[config.mk]
export PLATFORM = ihp-sg13g2
export DESIGN_NAME = trap_controller
export DESIGN_NICKNAME = d
export VERILOG_FILES = /design/src/rtl/trap_controller.sv
export SDC_FILE = /design/constraint.sdc
export NUM_CORES = 1
export LEC_CHECK = 0
export ABC_AREA = 1
export BUFFER_PORTS_ARGS = -buffer_cell sg13g2_buf_2
export CELL_PAD_IN_SITES_DETAIL_PLACEMENT = 0
export CELL_PAD_IN_SITES_GLOBAL_PLACEMENT = 1
export CORE_UTILIZATION = 41
export DETAILED_ROUTE_END_ITERATION = 12
export PLACE_DENSITY_LB_ADDON = 0.1
export SLEW_MARGIN = 20
export SYNTH_ARGS = -nofsm -noshare
export SYNTH_HDL_FRONTEND = slang
export SYNTH_SLANG_ARGS = --single-unit
export TNS_END_PERCENT = 1
[constraint.sdc]
create_clock -name clk_i -period 5.2 [get_ports clk_i]
set_clock_uncertainty 0.15 [all_clocks]
set_input_delay 0.78 -clock clk_i [delete_from_list [all_inputs] [get_ports clk_i]]
set_output_delay 0.78 -clock clk_i [all_outputs]
set_load 0.005 [all_outputs]
[src/rtl/trap_controller.sv]
// ============================================================================
// trap_controller : machine-mode trap/interrupt/MRET sequencer with redirect
// Rev 1.0
// ============================================================================
`default_nettype none

module trap_controller #(
  parameter int unsigned VECTORED_SUPPORT = 1
) (
  input  logic        clk_i,
  input  logic        rst_n_i,
  input  logic        exception_i,
  input  logic [4:0]  exception_code_i,
  input  logic [31:0] exception_pc_i,
  input  logic [31:0] next_pc_i,
  input  logic        int_window_i,
  input  logic        mret_i,
  input  logic        ext_irq_i,
  input  logic        timer_irq_i,
  input  logic        sw_irq_i,
  input  logic [11:0] mie_i,
  input  logic [31:0] mtvec_i,
  input  logic        csr_mepc_we_i,
  input  logic        csr_mstatus_we_i,
  input  logic [31:0] csr_wdata_i,
  output logic [31:0] mepc_o,
  output logic [31:0] mcause_o,
  output logic        mstatus_mie_o,
  output logic        mstatus_mpie_o,
  output logic [1:0]  mstatus_mpp_o,
  output logic [1:0]  privilege_o,
  output logic        redirect_o,
  output logic [31:0] redirect_pc_o,
  input  logic        fetch_ready_i,
  output logic        flush_o,
  output logic        stall_o
);

  typedef enum logic [1:0] {
    IDLE   = 2'd0,
    SAVE   = 2'd1,
    JUMP   = 2'd2,
    RETURN = 2'd3
  } state_t;

  localparam logic [1:0] PRIV_U = 2'b00;
  localparam logic [1:0] PRIV_M = 2'b11;

  state_t      state_q, state_d;
  logic [31:0] mepc_q, mepc_d;
  logic [31:0] mcause_q, mcause_d;
  logic [31:0] cause_q, cause_d;
  logic [31:0] ret_pc_q, ret_pc_d;
  logic [31:0] redirect_pc_q, redirect_pc_d;
  logic        mie_q, mie_d;
  logic        mpie_q, mpie_d;
  logic [1:0]  mpp_q, mpp_d;
  logic [1:0]  priv_q, priv_d;
  logic        redirect_q, redirect_d;
  logic        flush_q, flush_d;

  logic        irq_ext, irq_sw, irq_tmr, irq_take;
  logic [4:0]  irq_code;
  logic [31:0] tvec_base, tvec_target;
  logic        use_vector;
  logic        unused_inputs;

  assign irq_ext  = ext_irq_i   & mie_i[11];
  assign irq_sw   = sw_irq_i    & mie_i[3];
  assign irq_tmr  = timer_irq_i & mie_i[7];
  assign irq_take = int_window_i & mie_q & (irq_ext | irq_sw | irq_tmr);

  always_comb begin
    irq_code = 5'd0;
    if (irq_ext)      irq_code = 5'd11;
    else if (irq_sw)  irq_code = 5'd3;
    else if (irq_tmr) irq_code = 5'd7;
  end

  // Only MODE=01 vectors, and only for interrupts; 10/11 fall back to direct.
  assign tvec_base   = {mtvec_i[31:2], 2'b00};
  assign use_vector  = (VECTORED_SUPPORT != 0) && (mtvec_i[1:0] == 2'b01) && cause_q[31];
  assign tvec_target = use_vector ? (tvec_base + {cause_q[29:0], 2'b00}) : tvec_base;

  assign unused_inputs = ^{mie_i[10:8], mie_i[6:4], mie_i[2:0], csr_wdata_i[1:0]};

  always_comb begin
    state_d       = state_q;
    mepc_d        = mepc_q;
    mcause_d      = mcause_q;
    cause_d       = cause_q;
    ret_pc_d      = ret_pc_q;
    redirect_pc_d = redirect_pc_q;
    mie_d         = mie_q;
    mpie_d        = mpie_q;
    mpp_d         = mpp_q;
    priv_d        = priv_q;
    redirect_d    = redirect_q;
    flush_d       = 1'b0;

    case (state_q)
      IDLE: begin
        redirect_d = 1'b0;
        if (exception_i) begin
          state_d  = SAVE;
          flush_d  = 1'b1;
          cause_d  = {1'b0, 26'd0, exception_code_i};
          ret_pc_d = exception_pc_i;
        end else if (mret_i) begin
          state_d = RETURN;
          flush_d = 1'b1;
        end else if (irq_take) begin
          state_d  = SAVE;
          flush_d  = 1'b1;
          cause_d  = {1'b1, 26'd0, irq_code};
          ret_pc_d = next_pc_i;
        end else begin
          if (csr_mepc_we_i) mepc_d = {csr_wdata_i[31:2], 2'b00};
          if (csr_mstatus_we_i) begin
            mie_d  = csr_wdata_i[3];
            mpie_d = csr_wdata_i[7];
            // WARL: only U and M are legal previous privileges.
            mpp_d  = (csr_wdata_i[12:11] == PRIV_M) ? PRIV_M : PRIV_U;
          end
        end
      end
      SAVE: begin
        mepc_d        = {ret_pc_q[31:2], 2'b00};
        mcause_d      = cause_q;
        mpie_d        = mie_q;
        mie_d         = 1'b0;
        mpp_d         = priv_q;
        priv_d        = PRIV_M;
        redirect_pc_d = tvec_target;
        redirect_d    = 1'b1;
        state_d       = JUMP;
      end
      RETURN: begin
        mie_d         = mpie_q;
        mpie_d        = 1'b1;
        priv_d        = mpp_q;
        mpp_d         = PRIV_U;
        redirect_pc_d = mepc_q;
        redirect_d    = 1'b1;
        state_d       = JUMP;
      end
      JUMP: begin
        if (fetch_ready_i) begin
          redirect_d = 1'b0;
          state_d    = IDLE;
        end
      end
      default: state_d = IDLE;
    endcase
  end

  always_ff @(posedge clk_i) begin
    if (!rst_n_i) begin
      state_q       <= IDLE;
      mepc_q        <= 32'd0;
      mcause_q      <= 32'd0;
      cause_q       <= 32'd0;
      ret_pc_q      <= 32'd0;
      redirect_pc_q <= 32'd0;
      mie_q         <= 1'b0;
      mpie_q        <= 1'b0;
      mpp_q         <= PRIV_U;
      priv_q        <= PRIV_M;
      redirect_q    <= 1'b0;
      flush_q       <= 1'b0;
    end else begin
      state_q       <= state_d;
      mepc_q        <= mepc_d;
      mcause_q      <= mcause_d;
      cause_q       <= cause_d;
      ret_pc_q      <= ret_pc_d;
      redirect_pc_q <= redirect_pc_d;
      mie_q         <= mie_d;
      mpie_q        <= mpie_d;
      mpp_q         <= mpp_d;
      priv_q        <= priv_d;
      redirect_q    <= redirect_d;
      flush_q       <= flush_d;
    end
  end

  assign mepc_o         = mepc_q;
  assign mcause_o       = mcause_q;
  assign mstatus_mie_o  = mie_q;
  assign mstatus_mpie_o = mpie_q;
  assign mstatus_mpp_o  = mpp_q;
  assign privilege_o    = priv_q;
  assign redirect_o     = redirect_q;
  assign redirect_pc_o  = redirect_pc_q;
  assign flush_o        = flush_q;
  assign stall_o        = (state_q != IDLE);

endmodule

`default_nettype wire
==> run summary, run 1 <==
Row Count -> 42
Reg clk slew, reported paths -> 0.03 ns
synthesized area -> 0.0108 sq mm
primary flip-flop cell chosen by synthesis mapping -> sg13g2_dfrbpq_1
pin count of the biggest net entering global routing -> 17
die width -> 197 microns
post-CTS repair timing setup buffer count -> 0
Die Outline Area -> 0.0388 sq mm
Synth Area per Inst -> 15.0 sq um
Initial Utilization -> 41.9%
I/O pin count -> 261
maximum frequency from static timing analysis -> 368 MHz
minimum clock period -> 2.71 ns
DR WL Metal4 -> 344 microns
Routed WL per cell -> 26.3 microns
Avg Vias per Cell -> 5.22
number of violations reported at the end of detailed-routing iteration 0 -> 223
Multi-input gate area -> 0.00438 sq mm
count of final setup violators -> 0
layout overhead on the synthesized area -> 33.2%
Synth top cells by count -> sg13g2_a21oi_1, sg13g2_dfrbpq_1, sg13g2_buf_1
failing checks -> fanout limit
overall overflow remaining after global route -> 0
Crit. Startpoint -> mtvec_i[2]
overall power consumption -> 2.29 mW
type of origin of the critical path -> primary input
Antenna Violating Nets Remaining -> 0
H-Tree Depth -> 4
slew at the pin closest to its max-slew limit -> 0.310 ns
buffer cell driving the clock tree root -> sg13g2_buf_8
global-route wire length before repair -> 41,500 microns
launching point of the worst reg2reg path -> cause_q[0]
maximum vdd ir drop -> 0.00262 V
number of antenna violations at the first check in global routing -> 0
routed vias -> 5,596
core footprint -> 0.0257 sq mm
RR Endpoint -> redirect_pc_o[30]
Period Utilization, post-route -> 52.2%
Final GP Congestion -> 0.576
run status -> finished, violations left
Final Hold Vio Count -> 0
number of well taps -> 0
cell taking the most area after synthesis -> sg13g2_dfrbpq_1
count of maximum capacitance violations -> 0
number of resized instances in the post-cts repair step -> 0
largest fanout on the critical path -> 5
number of antenna cells inserted -> 0
Routed Metal3 length -> 14,600 microns
worst rel slew slack -> 87.6%
hold slack final -> 0.136 ns
Global Route Usage Sum -> 9.63%
vias in the first global route -> 6,061
Lkg Pwr -> 772 nW
post-layout net count -> 1,231
synthesized netlist cell count -> 716
CTS sink count -> 112
Setup Crit Path Kind -> primary input to flop
max-fanout violation count -> 1
share of the synthesized area in the top cell type -> 51.0%
Die Height -> 197 microns
portion of the post-synthesis area used by sequential elements -> 51.0%
number of design rule violations left after detail routing -> 0
Max Buffers Root-to-Sink -> 2
CP Data Required Time -> 5.22 ns
CTS buffer count -> 17
worst r2r path cells -> 16
post-synthesis sequential element count -> 112
Metal2 routed wirelength after detailed routing -> 13,300 microns
max-slew violations -> 0
Hold-fix buffers, CTS -> 0
Yosys warning total -> 1
CP Capture Type -> flop
share of post-route cells with drive strength above 1 -> 23.3%
areal power density over the cells -> 160 mW/mm^2
FF/Latch Area -> 0.00549 sq mm
most repeated cell in the gate-level netlist after synthesis -> sg13g2_a21oi_1
number of filler cells placed in the layout -> 1,513
class of the tightest hold or removal check -> flop to flop
TritonCTS clock tree -> done
Setup TNS Final -> 0 ns
Arrival @ worst endpoint -> 2.73 ns
post-detailed-placement half-perimeter wirelength -> 23,700 microns
port bufs -> 215
First-pass DRT Iterations -> 4
RSZ-0062 raised after global routing -> false
R2R setup slack -> 2.78 ns
Synth cell types -> 30
end point of the critical path -> redirect_pc_o[30]
clock latency of the later-clocked register in the worst-skew pair -> 0.30 ns
synth top area cells -> sg13g2_dfrbpq_1, sg13g2_a21oi_1, sg13g2_a22oi_1
total wire length after detailed routing -> 28,300 microns
## layer usage
layer   track usage, %  share of wire (%)  vias to the layer above
Metal3            17.8                 52                       52
Metal2            20.8                 47                     2434
Metal5               0                  0                        -
Metal1               -                  -                     3110
Metal4           0.114                1.2                        0
## stage by stage
stage / utilization, % / worst slack (ns) / area (sq um) / std cells
6_report: 55.9 / 2.49 / 14300 / 1073
5_1_grt: 55.9 / 2.23 / 14300 / 1073
4_1_cts: 55.9 / 2.46 / 14300 / 1073
3_5_place_dp: 52.9 / 2.13 / 13600 / 1056
3_3_place_gp: 52.9 / 2.16 / 13600 / 1056
2_1_floorplan: - / 2.63 / 11800 / 856
## flip-flops by register name, indices dropped and copies added (netlist names)
register	flops
redirect_pc_o	30
cause_q	6
mstatus_mie_o	1
privilege_o	2
ret_pc_q	30
mepc_o	30
mstatus_mpp_o	2
redirect_o	1
flush_o	1
mcause_o	6
state_q	2
mstatus_mpie_o	1
## cell families (layout without fill, tap and decap cells)
group / Yosys count / count (layout) / synth area share (%)
AO/OA/AOI/OAI: 269 / 269 / 24.0
buffers and inverters: 130 / 347 / 8.19
flip-flops: 112 / 112 / 51.0
AND/OR/NAND/NOR: 193 / 193 / 15.3
other: 2 / 142 / 0.135
XOR/XNOR: 10 / 10 / 1.35
## cell usage in the layout, fill, tap and decap left out
cell type / count
sg13g2_a21o_1: 4
sg13g2_xnor2_1: 6
sg13g2_buf_1: 64
sg13g2_a221oi_1: 2
sg13g2_xor2_1: 4
sg13g2_a21oi_1: 140
sg13g2_nand4_1: 4
sg13g2_tielo: 30
sg13g2_nand3b_1: 3
sg13g2_inv_2: 2
sg13g2_nand2_1: 72
sg13g2_nor3_2: 6
sg13g2_a22oi_1: 61
sg13g2_nor3_1: 7
sg13g2_buf_8: 1
sg13g2_nand2b_2: 1
sg13g2_nand2_2: 6
sg13g2_a21oi_2: 2
sg13g2_o21ai_1: 60
sg13g2_inv_1: 49
sg13g2_buf_2: 215
sg13g2_nor4_1: 1
sg13g2_dfrbpq_1: 112
sg13g2_nand3_1: 26
sg13g2_nor2_2: 1
sg13g2_nor2_1: 28
sg13g2_buf_16: 16
sg13g2_nand2b_1: 9
sg13g2_nor2b_1: 29
sg13g2_tiehi: 112
## worst min-delay path by stage
| stage | endpoint | start | depth (start not counted) | slack (ns) |
|---|---|---|---|---|
| 6_report | redirect_o | redirect_o | 2 | 0.14 |
| 2_1_floorplan | redirect_o | redirect_o | 2 | 0.12 |
| 3_3_place_gp | redirect_o | redirect_o | 2 | 0.13 |
| 3_5_place_dp | redirect_o | redirect_o | 2 | 0.13 |
| 5_1_grt | redirect_o | redirect_o | 2 | 0.15 |
| 4_1_cts | redirect_o | redirect_o | 2 | 0.14 |
## critical path, cell delays in order
cell and delay [ns]:
sg13g2_buf_2 0.07, sg13g2_nand2_2 0.06, sg13g2_o21ai_1 0.16, sg13g2_nand2_2 0.07
sg13g2_nand2_2 0.05, sg13g2_nand2_2 0.06, sg13g2_nand2_2 0.05, sg13g2_nand4_1 0.20
sg13g2_nor3_2 0.17, sg13g2_nand3_1 0.23, sg13g2_nor3_2 0.13, sg13g2_nand3_1 0.24
sg13g2_nor3_2 0.15, sg13g2_nand3_1 0.14, sg13g2_nand2_1 0.06, sg13g2_nand2_1 0.06
sg13g2_a21oi_1 0.07
## where the power goes
part           internal [mW]  switching (mW)
clock                  0.461           0.242
sequential              1.27          0.0411
combinational          0.119           0.159
total                   1.85           0.443
## area by class of cell
type                       instances  area share, %
tie                              142           7.18
timing repair buffer             279           16.8
multi-input combinational        472           30.6
sequential                       112           38.2
clock buffer                      17           5.22
inverter                          51           1.96
Power figures use the tool's default switching activity.
==> run 2: changes to the inputs <==
Settings changed: CORE_UTILIZATION 41 to 38.
Clock period 5.2 ns to 2.8 ns, I/O delays scaled along.
==> run summary, run 2 (synthesized netlist as in run 1, its figures left out) <==
Metal2 routed wirelength after detailed routing -> 13,500 microns (+1.3%)
I/O pin count -> 261 (unchanged)
Setup Crit Path Kind -> flop to flop
Avg Vias per Cell -> 5.26 (+0.86%)
max-fanout violation count -> 1 (unchanged)
worst slack at placement -> 0.202 ns (-1.93 ns)
core footprint -> 0.0279 sq mm (+8.8%)
Crit. Startpoint -> cause_q[1]
Arrival @ worst endpoint -> 2.39 ns (-0.34 ns)
worst r2r path cells -> 15 (-1)
port bufs -> 215 (unchanged)
RSZ-0062 raised after global routing -> false
Reg clk slew, reported paths -> 0.03 ns (about the same)
DR WL Metal4 -> 292 microns (-15%)
TritonCTS clock tree -> done
routed vias -> 5,665 (+1.2%)
CP Data Required Time -> 2.83 ns (-2.39 ns)
buffer cell driving the clock tree root -> sg13g2_buf_8
Setup TNS Final -> 0 ns (unchanged)
Final GP Congestion -> 0.577 (+0.23%)
minimum clock period -> 2.36 ns
Initial Utilization -> 38.5% (-3.4 points)
number of design rule violations left after detail routing -> 0 (unchanged)
RR Endpoint -> redirect_pc_o[31]
max-slew violations -> 0 (unchanged)
First-pass DRT Iterations -> 5 (+1)
number of filler cells placed in the layout -> 1,696 (+12%)
Die Height -> 203 microns (+3.2%)
Antenna Violating Nets Remaining -> 0 (unchanged)
Row Count -> 44 (+4.8%)
post-layout net count -> 1,235 (+0.32%)
Die Outline Area -> 0.0413 sq mm (+6.5%)
Routed WL per cell -> 26.7 microns (+1.3%)
R2R setup slack -> 0.44 ns (-2.34 ns)
Global Route Usage Sum -> 9.38% (-0.25 points)
Final Hold Vio Count -> 0 (unchanged)
launching point of the worst reg2reg path -> cause_q[1]
areal power density over the cells -> 296 mW/mm^2 (+85%)
Multi-input gate area -> 0.00438 sq mm (unchanged)
count of final setup violators -> 0 (unchanged)
H-Tree Depth -> 4 (unchanged)
PnR worst setup slack -> 0.439 ns (-2.05 ns)
end point of the critical path -> redirect_pc_o[31]
standard cell area after detailed placement -> 0.0136 sq mm (+0.33%)
post-detailed-placement half-perimeter wirelength -> 24,100 microns (+1.4%)
slew at the pin closest to its max-slew limit -> 0.297 ns (-0.0123 ns)
class of the tightest hold or removal check -> flop to flop
number of antenna violations at the first check in global routing -> 0 (unchanged)
Max Buffers Root-to-Sink -> 2 (unchanged)
CTS sink count -> 112 (unchanged)
CP Capture Type -> flop
overall overflow remaining after global route -> 0 (unchanged)
count of maximum capacitance violations -> 0 (unchanged)
failing checks -> fanout limit
number of antenna cells inserted -> 0 (unchanged)
number of violations reported at the end of detailed-routing iteration 0 -> 245 (+9.9%)
Lkg Pwr -> 913 nW (+18%)
CTS buffer count -> 17 (unchanged)
clock latency of the later-clocked register in the worst-skew pair -> 0.30 ns (about the same)
maximum frequency from static timing analysis -> 424 MHz
global-route wire length before repair -> 42,900 microns (+3.2%)
run status -> finished, violations left
Routed Metal3 length -> 14,900 microns (+2.4%)
vias in the first global route -> 6,193 (+2.2%)
largest fanout on the critical path -> 5 (unchanged)
total wire length after detailed routing -> 28,700 microns (+1.7%)
number of well taps -> 0 (unchanged)
FF/Latch Area -> 0.00549 sq mm (unchanged)
Period Utilization, post-route -> 84.3%
layout overhead on the synthesized area -> 33.7%
worst rel slew slack -> 88.1% (+0.49 points)
Hold-fix buffers, CTS -> 0 (unchanged)
type of origin of the critical path -> flop
core utilization of the finished layout -> 51.5% (-4.4 points)
commonest non-fill, non-tap cells in the layout -> sg13g2_buf_2, sg13g2_a21oi_1, sg13g2_dfrbpq_1, sg13g2_tiehi, sg13g2_nand2_1
die width -> 203 microns (+3.2%)
area of all placed cells without fillers -> 0.0144 sq mm (+0.32%)
post-CTS repair timing setup buffer count -> 0 (unchanged)
number of resized instances in the post-cts repair step -> 0 (unchanged)
pin count of the biggest net entering global routing -> 17 (unchanged)
maximum vdd ir drop -> 0.00335 V (+28%)
share of post-route cells with drive strength above 1 -> 23.8% (+0.47 points)
most common cell after layout, fill and taps aside -> sg13g2_buf_2
[run 2: changes by cell type in the layout (fill, tap and decap cells not counted)]
cell	before	now
sg13g2_buf_4	0	1
sg13g2_buf_2	215	220
sg13g2_buf_1	64	62
[run 2: power by group]
group / internal, mW / switching (mW)
Combinational: 0.224 / 0.296
Clock: 0.856 / 0.446
Sequential: 2.36 / 0.0797
Total: 3.44 / 0.822
[run 2: cell type report]
class                   instances  area share [%]
flip-flops and latches        112            38.1
inverters                      51            1.95
repair buffers                283            17.1
multi-input cells             472            30.5
clock buffers                  17            5.21
tie cells                     142            7.16
[run 2: routing by layer]
metal / up-vias / GRT usage, % / share of wire [%]
Metal5: - / 0 / 0
Metal4: 0 / 0.0646 / 1.0
Metal3: 60 / 17.4 / 52
Metal2: 2492 / 20.2 / 47
Metal1: 3113 / - / -
[run 2: how the worst min path moves through the flow]
stage | from | endpoint | cells after the start
finish | redirect_o | redirect_o | 2
global route | next_pc_i[19] | ret_pc_q[19] | 3
CTS | exception_code_i[3] | cause_q[3] | 3
detailed placement | redirect_o | redirect_o | 2
global placement | redirect_o | redirect_o | 2
floorplan | redirect_o | redirect_o | 2
[run 2: critical path, cell delays in order, from the launching register on]
cell and delay (ns):
sg13g2_dfrbpq_1 0.25, sg13g2_nor2_2 0.07, sg13g2_o21ai_1 0.15, sg13g2_nand2_2 0.07
sg13g2_nand2_2 0.05, sg13g2_nand2_2 0.06, sg13g2_nand2_2 0.05, sg13g2_nand4_1 0.20
sg13g2_nor3_2 0.19, sg13g2_nand4_1 0.23, sg13g2_nor3_2 0.18, sg13g2_nand3_1 0.19
sg13g2_nor2_1 0.11, sg13g2_xor2_1 0.14, sg13g2_nand2_2 0.08, sg13g2_a21oi_2 0.06
[run 2: stage by stage]
step	total power, mW	hold WS [ns]	std cells
after floorplan	2.71	0.123	856
after global placement	2.98	0.128	1060
after detailed placement	2.98	0.132	1060
after CTS	4.29	0.126	1077
after global routing	4.43	0.123	1077
final	4.26	0.141	1077
==> run 3: changes to the inputs <==
Settings changed: CORE_UTILIZATION 38 to 34.
Clock period 2.8 ns to 2 ns, I/O delays scaled along.
==> run summary, run 3 (synthesized netlist as in run 1, its figures left out) <==
run status -> finished, violations left
failing checks -> fanout limit, setup timing
share of post-route cells with drive strength above 1 -> 24.1% (+0.35 points)
CTS buffer count -> 17 (unchanged)
Reg clk slew, reported paths -> 0.03 ns (about the same)
CP Data Required Time -> 2.03 ns (-0.80 ns)
Metal2 routed wirelength after detailed routing -> 14,600 microns (+8.3%)
Final GP Congestion -> 0.584 (+1.1%)
largest fanout on the critical path -> 4 (-1)
Max Buffers Root-to-Sink -> 2 (unchanged)
Lkg Pwr -> 1060 nW (+16%)
hold slack final -> 0.0300 ns (-0.111 ns)
slew at the pin closest to its max-slew limit -> 0.219 ns (-0.0788 ns)
overall power consumption -> 6.05 mW (+42%)
clock latency of the later-clocked register in the worst-skew pair -> 0.31 ns (about the same)
type of origin of the critical path -> flop
routed vias -> 5,838 (+3.1%)
maximum vdd ir drop -> 0.00537 V (+60%)
areal power density over the cells -> 401 mW/mm^2 (+35%)
global-route wire length before repair -> 45,000 microns (+5.0%)
number of violations reported at the end of detailed-routing iteration 0 -> 246 (+0.41%)
max-slew violations -> 0 (unchanged)
core footprint -> 0.0309 sq mm (+11%)
layout overhead on the synthesized area -> 40.0%
launching point of the worst reg2reg path -> cause_q[1]
Die Outline Area -> 0.0453 sq mm (+9.7%)
Setup Crit Path Kind -> flop to flop
First-pass DRT Iterations -> 6 (+1)
overall overflow remaining after global route -> 0 (unchanged)
TritonCTS clock tree -> done
Most Frequent Cell on Critical Path -> sg13g2_nand2_2
vias in the first global route -> 6,379 (+3.0%)
Period Utilization, post-route -> 104% (+20 points)
slowest cell on the critical path -> sg13g2_dfrbpq_2
most common cell after layout, fill and taps aside -> sg13g2_buf_2
count of maximum capacitance violations -> 0 (unchanged)
total wire length after detailed routing -> 30,900 microns (+7.4%)
CTS sink count -> 112 (unchanged)
RSZ-0062 raised after global routing -> true
number of antenna violations at the first check in global routing -> 0 (unchanged)
worst hold path stage count -> 3 (+1)
cells along the critical path -> nor2_2, o21ai_1, nand2_2, nand2_2, nand2_2, nand2_2, nand4_1, nor3_2, nand4_1, nor3_2, buf_2, nand3_1, inv_1, nand2_2, xnor2_1, nand2_1, a21oi_1
H-Tree Depth -> 4 (unchanged)
number of antenna cells inserted -> 0 (unchanged)
count of placed standard cells in the final layout, fillers left out -> 1,136 (+5.5%)
class of the tightest hold or removal check -> primary input to flop
launch point of the worst hold path -> exception_code_i[3]
die width -> 213 microns (+4.7%)
dpl cells -> 1,099 (+3.7%)
port bufs -> 215 (unchanged)
Setup TNS Final -> -0.366 ns (-0.366 ns)
PnR worst setup slack -> -0.0777 ns (-0.517 ns)
worst r2r path cells -> 17 (+2)
worst rel slew slack -> 91.3% (+3.1 points)
post-detailed-placement half-perimeter wirelength -> 25,800 microns (+7.1%)
highest routed metal layer -> Metal4
Antenna Violating Nets Remaining -> 0 (unchanged)
Hold Crit Endpoint -> cause_q[3]
Routed Metal3 length -> 16,000 microns (+7.2%)
number of well taps -> 0 (unchanged)
R2R setup slack -> -0.08 ns (-0.52 ns)
core utilization of the finished layout -> 48.8% (-2.7 points)
Routed WL per cell -> 27.2 microns (+1.9%)
CP Capture Type -> flop
RR Endpoint -> redirect_pc_o[28]
buffer cell driving the clock tree root -> sg13g2_buf_8
Final Hold Vio Count -> 0 (unchanged)
Arrival @ worst endpoint -> 2.10 ns (-0.29 ns)
crit-path leading delay family -> simple AND/OR/NAND/NOR gates
pin count of the biggest net entering global routing -> 17 (unchanged)
post-layout net count -> 1,294 (+4.8%)
maximum frequency from static timing analysis -> 481 MHz (+14%)
number of design rule violations left after detail routing -> 0 (unchanged)
commonest non-fill, non-tap cells in the layout -> sg13g2_buf_2, sg13g2_a21oi_1, sg13g2_tiehi
worst path bufs/invs -> 2 (+2)
Avg Vias per Cell -> 5.14 (-2.3%)
max-fanout violation count -> 1 (unchanged)
count of final setup violators -> 10 (+10)
Die Height -> 213 microns (+4.7%)
biggest cell delay along the critical path -> 0.22 ns (-0.03 ns)
DR WL Metal4 -> 230 microns (-21%)
Row Count -> 46 (+4.5%)
I/O pin count -> 261 (unchanged)
Global Route Usage Sum -> 8.98% (-0.41 points)
minimum clock period -> 2.08 ns (-0.283 ns)
Initial Utilization -> 34.9% (-3.7 points)
-- run 3: changes by cell type in the layout (fill, tap and decap cells not counted), sizes merged --
cell,before,now
dlygate4sd3,0,17
buf,300,342
-- run 3: metrics by stage --
step	instance area [sq um]	setup WS, ns
detailed placement	14000	-0.251
global route	15100	-0.250
global placement	14000	-0.197
CTS	14800	-0.113
finish	15100	-0.0777
floorplan	11800	-0.0943
-- run 3: what timing repair did --
item | 4_1_cts | 5_1_grt
setup buffers | 2 | 1
gates resized for setup | 4 | 7
hold endpoints to repair | 0 | 17
pin swaps | 3 | 3
hold buffers | 0 | 17
setup endpoints to repair | 14 | 42
-- run 3: final cells by class --
type                       count  area, sq um
clock buffer                  17          749
fill                        1906        15800
inverter                      51          283
multi-input combinational    472         4420
sequential                   112         5490
tie                          142         1030
timing repair buffer         342         3100
-- run 3: power by group --
group | internal, mW | total, mW | switching (mW)
Sequential | 3.30 | 3.42 | 0.114
Combinational | 0.353 | 0.786 | 0.434
Clock | 1.20 | 1.84 | 0.645
-- run 3: worst min-delay path, cell delays in order --
cell and delay (ns):
sg13g2_buf_2 0.06, sg13g2_inv_1 0.03, sg13g2_a221oi_1 0.05
-- run 3: worst max path at each step --
stage,startpoint,to,slack (ns),depth (start not counted)
2_1_floorplan,mtvec_i[2],redirect_pc_o[24],-0.09,15
3_3_place_gp,mtvec_i[2],redirect_pc_o[29],-0.20,18
3_5_place_dp,mtvec_i[2],redirect_pc_o[29],-0.25,18
4_1_cts,cause_q[1],redirect_pc_o[29],-0.11,17
5_1_grt,cause_q[1],redirect_pc_o[29],-0.25,17
6_report,cause_q[1],redirect_pc_o[28],-0.08,17
-- run 3: layer usage --
metal / track usage (%) / vias to the layer above
Metal4: 0 / 0
Metal3: 17.0 / 45
Metal2: 19.0 / 2554
Metal1: - / 3239
Metal5: 0 / -
